## config.mk

```make
export PLATFORM = ihp-sg13g2
export DESIGN_NAME = membus_arbiter
export DESIGN_NICKNAME = d
export VERILOG_FILES = /design/src/rtl/membus_arbiter.sv
export SDC_FILE = /design/constraint.sdc
export NUM_CORES = 1
export LEC_CHECK = 0
export ABC_AREA = 1
export BUFFER_PORTS_ARGS = -buffer_cell sg13g2_buf_2
export CAP_MARGIN = 20
export CORE_MARGIN = 24
export CORE_UTILIZATION = 31
export CTS_BUF_LIST = sg13g2_buf_8 sg13g2_buf_16
export DETAILED_ROUTE_END_ITERATION = 8
export HOLD_SLACK_MARGIN = 0.15
export PLACE_DENSITY = 0.9
export SYNTH_ARGS = -nofsm -noshare
export SYNTH_HDL_FRONTEND = slang
export SYNTH_SLANG_ARGS = --single-unit
```

## constraint.sdc

```tcl
create_clock -name clk -period 1.3 [get_ports clk]
set_input_delay 0.26 -clock clk [delete_from_list [all_inputs] [get_ports clk]]
set_output_delay 0.26 -clock clk [all_outputs]
set_load 0.01 [all_outputs]
```

## src/rtl/membus_arbiter.sv

```systemverilog
// Shares one memory request bus between instruction fetch (i_) and the memory unit (d_),
// remembering who owns each in-flight request so in-order responses route back correctly.
module membus_arbiter #(
    parameter int ADDR_WIDTH      = 64,
    parameter int DATA_WIDTH      = 64,
    parameter int MAX_OUTSTANDING = 2,
    parameter int STARVE_LIMIT    = 4
) (
    input  logic                    clk,
    input  logic                    rst,

    input  logic                    i_valid,
    output logic                    i_ready,
    input  logic [ADDR_WIDTH-1:0]   i_addr,
    output logic                    i_rvalid,

    input  logic                    d_valid,
    output logic                    d_ready,
    input  logic [ADDR_WIDTH-1:0]   d_addr,
    input  logic                    d_wen,
    input  logic [DATA_WIDTH-1:0]   d_wdata,
    input  logic [DATA_WIDTH/8-1:0] d_wmask,
    output logic                    d_rvalid,

    output logic                    m_valid,
    input  logic                    m_ready,
    output logic [ADDR_WIDTH-1:0]   m_addr,
    output logic                    m_wen,
    output logic [DATA_WIDTH-1:0]   m_wdata,
    output logic [DATA_WIDTH/8-1:0] m_wmask,
    input  logic                    m_rvalid
);

    localparam int PTR_WIDTH    = (MAX_OUTSTANDING > 1) ? $clog2(MAX_OUTSTANDING) : 1;
    localparam int CNT_WIDTH    = $clog2(MAX_OUTSTANDING + 1);
    localparam int STARVE_WIDTH = $clog2(STARVE_LIMIT + 1);

    typedef enum logic [1:0] {
        LOCK_NONE,
        LOCK_I,
        LOCK_D
    } lock_state_t;

    lock_state_t lock_q;
    lock_state_t lock_d;

    logic                    grant_d;
    logic                    grant_valid;
    logic                    handshake;
    logic                    pop;
    logic                    fifo_full;
    logic                    fifo_empty;
    logic                    head_owner;
    logic                    starve_at_limit;

    logic [STARVE_WIDTH-1:0] starve_cnt;
    logic [CNT_WIDTH-1:0]    count;
    logic [PTR_WIDTH-1:0]    wr_ptr;
    logic [PTR_WIDTH-1:0]    rd_ptr;
    logic                    owner_mem [MAX_OUTSTANDING];

    function automatic logic [PTR_WIDTH-1:0] ptr_inc(input logic [PTR_WIDTH-1:0] p);
        return (p == PTR_WIDTH'(MAX_OUTSTANDING - 1)) ? '0 : p + 1'b1;
    endfunction

    assign fifo_full       = (count == CNT_WIDTH'(MAX_OUTSTANDING));
    assign fifo_empty      = (count == '0);
    assign head_owner      = owner_mem[rd_ptr];
    assign starve_at_limit = (starve_cnt == STARVE_WIDTH'(STARVE_LIMIT));

    // A locked owner keeps the bus until memory takes its request, overriding priority.
    always_comb begin
        grant_d = 1'b0;
        lock_d  = lock_q;
        case (lock_q)
            LOCK_I:  grant_d = 1'b0;
            LOCK_D:  grant_d = 1'b1;
            default: grant_d = d_valid && !(i_valid && starve_at_limit);
        endcase

        grant_valid = grant_d ? d_valid : i_valid;
        m_valid     = grant_valid && !fifo_full && !rst;
        handshake   = m_valid && m_ready;
        i_ready     = handshake && !grant_d;
        d_ready     = handshake && grant_d;

        if (handshake) begin
            lock_d = LOCK_NONE;
        end else if (m_valid) begin
            lock_d = grant_d ? LOCK_D : LOCK_I;
        end
    end

    always_comb begin
        m_addr  = grant_d ? d_addr : i_addr;
        m_wen   = grant_d && d_wen;
        m_wdata = grant_d ? d_wdata : '0;
        m_wmask = grant_d ? d_wmask : '0;
    end

    // Responses with nothing outstanding are dropped without touching the owner FIFO.
    assign pop      = m_rvalid && !fifo_empty;
    assign i_rvalid = pop && !head_owner && !rst;
    assign d_rvalid = pop && head_owner && !rst;

    always_ff @(posedge clk) begin
        if (rst) begin
            lock_q <= LOCK_NONE;
        end else begin
            lock_q <= lock_d;
        end
    end

    always_ff @(posedge clk) begin
        if (handshake) begin
            owner_mem[wr_ptr] <= grant_d;
        end
    end

    always_ff @(posedge clk) begin
        if (rst) begin
            wr_ptr <= '0;
            rd_ptr <= '0;
            count  <= '0;
        end else begin
            if (handshake) begin
                wr_ptr <= ptr_inc(wr_ptr);
            end
            if (pop) begin
                rd_ptr <= ptr_inc(rd_ptr);
            end
            case ({handshake, pop})
                2'b10:   count <= count + 1'b1;
                2'b01:   count <= count - 1'b1;
                default: count <= count;
            endcase
        end
    end

    // Counts data grants that jumped ahead of a waiting fetch.
    always_ff @(posedge clk) begin
        if (rst) begin
            starve_cnt <= '0;
        end else if (!i_valid || i_ready) begin
            starve_cnt <= '0;
        end else if (d_ready && !starve_at_limit) begin
            starve_cnt <= starve_cnt + 1'b1;
        end
    end

endmodule

```

==> results of run 1 <==
## worst register-to-register path, delay by kind of cell, from the launching register on
kind                   cells  stage delay, ns
buffers and inverters     11            0.75
flip-flops                 1            0.19
AND/OR/NAND/NOR            3            0.17
AO/OA/AOI/OAI              1            0.10
## timing repair
action                     in CTS  in global routing
pin swaps                       1                  9
resized for setup              48                121
setup buffers                  23                 16
setup endpoints to repair     123                150
gates cloned                    0                  0
## how the worst min path moves through the flow
stage / to / cells after the start / slack, ns
2_1_floorplan: register / 1 / 0.26
3_3_place_gp: register / 1 / 0.27
3_5_place_dp: rd_ptr$_SDFFE_PP0P_ / 1 / 0.28
4_1_cts: rd_ptr$_SDFFE_PP0P_ / 1 / 0.29
5_1_grt: rd_ptr$_SDFFE_PP0P_ / 1 / 0.31
6_report: rd_ptr$_SDFFE_PP0P_ / 1 / 0.29
## per-layer routing
| layer | part of all wire [%] | vias up |
|---|---|---|
| Metal3 | 39 | 282 |
| Metal5 | 0.32 | - |
| Metal2 | 54 | 1748 |
| Metal1 | - | 1607 |
| Metal4 | 7.4 | 8 |
## registers in the layout, summed over array words and instances, names as in the netlist, named ones only
signal	flops
starve_cnt	3
count	2
lock_q	2
owner_mem	2
rd_ptr	1
wr_ptr	1
## stage by stage
step           utilization, %  instance area, sq um  std cells
2_1_floorplan               -                  3260        247
3_3_place_gp             67.0                  6670        617
3_5_place_dp             67.0                  6670        617
4_1_cts                  73.6                  7320        643
5_1_grt                  84.7                  8430        652
6_report                 84.7                  8430        652
## final cells by class
type                            count  area [sq um]  share of cell area, %
Multi-Input combinational cell    196          2620                   31.1
Clock buffer                        3          70.8                  0.839
Inverter                           12           105                   1.25
Tie cell                           12          87.1                   1.03
Timing Repair Buffer              417          4950                   58.7
Sequential cell                    12           595                   7.06
## cells by family (layout without fill, tap and decap cells)
logic type	after synthesis	after routing	share of synthesized area, %
mux	64	64	36.5
simple gates	115	115	32.8
compound gates	14	14	4.16
xor+xnor	3	3	1.37
other cells	1	12	0.228
buf+inv	27	432	6.55
flops	12	12	18.5
## report_power, final
part / total (W) / switching [W] / internal, W
combinational: 0.00272 / 0.00108 / 0.00165
sequential: 0.000654 / 0.0000371 / 0.000617
clock: 0.000260 / 0.0000903 / 0.000170
## layout by cell type, fill, tap and decap left out, types with 7 or more instances in the layout
cell / n
nor2b_2: 59
buf_8: 12
dfrbpq_1: 8
buf_16: 30
mux2_1: 64
inv_1: 7
nor2b_1: 16
buf_2: 349
buf_1: 29
nand2_2: 10
tiehi: 12
==> flow_summary.yaml, run 1 <==
setup_path:
  crit_path_end: "m_addr[53]"
  reg2reg_slack_ns: -0.02
  crit_path_frequent_cell: "nand2_2"
  end_kind: "output port"
  reg2reg_to: "starve_cnt[0]$_SDFFE_PP0P_"
  criticalPathCategory: "in -> out"
  worst-path-stages: 11
  critical_path_arrival_ns: 1.15
  startpoint: "i_valid"
  cp_data_required_time_ns: 1.04
  reg2reg_depth: 15
  crit_chain: "buf_2, inv_2, nor2_2, nand2_2, nand2_2, nand2_2, buf_8, buf_16, buf_16, mux2_1, buf_2"
  cp_max_fo: 8
  critical_path.startpoint_type: "input pin"
  slowest_stage: "mux2_1"
  cpPeakStageDelay_ns: 0.14
  worstReg2RegStart: "starve_cnt[2]$_SDFFE_PP0P_"
  path_buf_inv: 6
  crit_family: "buffers and inverters"
global_routing:
  grtUsagemetal3_pct: 20.2
  overflow: 0
  grt_max_degree: 9
  antenna_found_initial: 0
  grtUsagemetal4_pct: 0.583
  gr-usage-metal2_pct: 36.8
  grt_pass1_vias: 3441
  grt_pass1_wl_mm: 32.0
  busiest_layer: "Metal2"
  grt_usage_pct: 13.9
yosys:
  synth-seq-area-share_pct: 18.5
  syn_inst: 236
  yosysTopAreaCellShare_pct: 36.5
  avgSynthCellArea_sq_um: 13.5
  synth_area_leaders: "mux2_1, nor2b_1, dfrbpq_1, buf_2, nand2_1"
  syn-cell-area_sq_mm: 0.00318
  synth.distinct_cells: 26
  synth-main-ff-cell: "dfrbpq_1"
  yosysMostFrequentCell: "nor2b_1"
  yosys-top-cells-count: "nor2b_1, mux2_1, dfrbpq_1"
  synth_seq_cells: 12
  ys_warn_count: 1
  synth_top_area_cell: "mux2_1"
clocking:
  cts-root-buf: "buf_8"
  cts_tree: "built"
  h-tree-depth: 1
  hold_buffers: 0
  cts-buffers-inserted: 3
  clock_path_buffers: 2
  clock_sinks: 12
  insertion_delay_ns: 0.13
  clkTransAtPathRegs_ns: 0.03
outcome:
  status: "complete, but fails checks"
  violations: "negative setup slack"
timing:
  hold_viol: 0
  post-route-period-util_pct: 108
  whs_ns: 0.289
  setup_tns_ns: -9.78
  maxSlewViolCount: 0
  layout_min_cycle_time_ns: 1.41
  tightest_slew_ns: 0.207
  setup_slack_ns: -0.108
  drv_fanout: 0
  grt_setup_unrepaired: "true"
  relSlewSlack_pct: 91.8
  fmax_mhz: 710
  setup_viol: 138
  clock_skew_ns: 0.00159
hold_path:
  hp-class: "reg -> reg"
  min-delay-start: "rd_ptr$_SDFFE_PP0P_"
final_layout:
  fill_cells: 308
  drive_above_1_share_pct: 73.2
  finalNetCount: 861
  syn_to_final_growth_pct: 165
  antennaDiodeCount: 0
floorplan:
  fp-row-count: 26
  core-area_sq_mm: 0.00995
  io-pin-count: 349
  dieArea_sq_mm: 0.0223
  start_util_pct: 32.0
  dieHeight_um: 149
  die_w_um: 149
  taps: 0
drt:
  drt-initial-drc-count: 437
  dr_wl_metal3_mm: 10.6
  drc: 0
  ant_nets: 0
  avgRoutedWirePerCell_um: 41.9
  routed-wl-metal4_mm: 2.03
  wl_mm: 27.3
  drt_pass1_iterations: 4
  vias_per_cell: 5.59
  vias: 3645
  wl_metal2_mm: 14.6
place:
  place_ws_ns: -0.169
  dp_hpwl_mm: 20.6
  portBuffers: 348
  place_congestion: 0.739
power:
  ir_drop_uv: 5590
  powerDensity_mw_per_mm2: 431
  power.total_w: 0.00364
  p_leak_nw: 221
run:
  drv_cap: 0
(Power assumes the default switching activity.)
==> run 2, diff against run 1 <==
Settings changed: CORE_UTILIZATION 31 to 33, PLACE_DENSITY 0.9 to 0.94.
Clock period 1.3 ns to 1.7 ns, I/O delays scaled along.
==> flow_summary.yaml, run 2 (synthesis results as in run 1) <==
setup_path:
  cpPeakStageDelay_ns: 0.20
  path_buf_inv: 6
  cp_max_fo: 8
  crit_chain: "buf_2, inv_1, a21oi_1, nand2_2, nand2_2, buf_4, buf_4, buf_2, mux2_1, buf_2"
  startpoint: "d_valid"
  crit_family: "buffers and inverters"
  critical_path_arrival_ns: 1.33
  worstReg2RegStart: "lock_q[1]$_SDFFE_PP0P_"
  critical_path.startpoint_type: "input pin"
  criticalPathCategory: "in -> out"
  end_kind: "output port"
  crit_path_frequent_cell: "buf_2"
  slowest_stage: "mux2_1"
  cp_data_required_time_ns: 1.36
floorplan:
  start_util_pct: 34.4
  taps: 0
  die_w_um: 146
  dieHeight_um: 146
  io-pin-count: 349
  dieArea_sq_mm: 0.0214
  core-area_sq_mm: 0.00925
  fp-row-count: 25
drt:
  vias_per_cell: 5.16
  drt-initial-drc-count: 185
  routed-wl-metal4_mm: 1.05
  wl_metal2_mm: 13.0
  avgRoutedWirePerCell_um: 35.2
  dr_wl_metal3_mm: 7.39
  vias: 3136
  ant_nets: 0
  drt_pass1_iterations: 4
  drc: 0
  wl_mm: 21.4
timing:
  setup_slack_ns: 0.0261
  tightest_slew_ns: 0.212
  clock_skew_ns: 0.00306
  grt_setup_unrepaired: "true"
  hold_viol: 0
  relSlewSlack_pct: 91.5
  maxSlewViolCount: 0
  setup_viol: 0
  drv_fanout: 0
  fmax_mhz: 597
  setup_tns_ns: 0
  layout_min_cycle_time_ns: 1.67
  post-route-period-util_pct: 98.5
power:
  p_leak_nw: 231
  powerDensity_mw_per_mm2: 305
  ir_drop_uv: 5520
place:
  dp_hpwl_mm: 19.9
  place_ws_ns: 0.00178
  dp_cells: 605
  place_congestion: 0.646
  portBuffers: 348
final_layout:
  largest_reg_flops: 3
  fill_cells: 435
  layout_common_cells: "buf_2, nor2b_1, mux2_1"
  syn_to_final_growth_pct: 107
  final_common_cell: "buf_2"
  antennaDiodeCount: 0
  final_cell_count_no_fill: 608
  finalNetCount: 817
  drive_above_1_share_pct: 61.8
  top_register: "starve_cnt"
clocking:
  clock_path_buffers: 2
  post-cts-setup-buffers: 0
  ctsResizeCount: 1
  h-tree-depth: 1
  insertion_delay_ns: 0.13
  clkTransAtPathRegs_ns: 0.03
  cts-buffers-inserted: 3
  clock_sinks: 12
  cts-root-buf: "buf_8"
  cts_tree: "built"
  hold_buffers: 0
global_routing:
  grt_pass1_vias: 3071
  overflow: 0
  grt_usage_pct: 12.8
  antenna_found_initial: 0
  grt_pass1_wl_mm: 28.4
  grt_max_degree: 9
run:
  drv_cap: 0
outcome:
  status: "completed"
hold_path:
  hp-class: "reg -> reg"
  min-delay-start: "rd_ptr$_SDFFE_PP0P_"
-- run 2: worst reg2reg max path: cells and delay by family, from the launching register on --
| family | cells | stage delay, ns |
|---|---|---|
| and+or+nand+nor | 7 | 0.53 |
| AOI/OAI and AO/OA | 1 | 0.08 |
| xor gates and xnor gates | 1 | 0.10 |
| buffers and inverters | 3 | 0.28 |
| DFF | 1 | 0.21 |
-- run 2: final cells by class --
cell class                      count  area, sq um  share of cell area (%)
Timing Repair Buffer              373         3400                    51.5
Multi-Input combinational cell    196         2380                    36.1
Sequential cell                    12          588                    8.91
Tie cell                           12         87.1                    1.32
Inverter                           12         72.6                    1.10
Clock buffer                        3         70.8                    1.07
-- run 2: worst paths after layout --
path / depth (start not counted) / to / slack [ns]
setup reg to reg: 12 / starve_cnt[2]$_SDFFE_PP0P_ / 0.38
hold / removal: 1 / register / 0.29
hold reg to reg: 1 / register / 0.29
setup / recovery: 10 / m_addr[30] / 0.03
-- run 2: stage by stage --
stage / power [W] / utilization, % / hold slack (ns) / cell area, sq um
final: 0.00201 / 71.3 / 0.294 / 6600
after global placement: 0.00175 / 70.4 / 0.268 / 6510
after detailed placement: 0.00179 / 70.4 / 0.283 / 6510
after CTS: 0.00200 / 71.2 / 0.290 / 6590
after global routing: 0.00211 / 71.3 / 0.306 / 6600
after floorplan: 0.00115 / - / 0.263 / 3260
-- run 2: metal layers --
metal	up-vias	part of all wire, %	global-route usage [%]
Metal5	-	0	0
Metal4	0	4.9	0.746
Metal3	123	35	16.0
Metal2	1489	61	37.0
Metal1	1524	-	-
-- run 2: power by group --
group / internal [W] / total [W] / switching, W
Combinational: 0.000694 / 0.00131 / 0.000614
Sequential: 0.000470 / 0.000501 / 0.0000315
Clock: 0.000130 / 0.000204 / 0.0000739
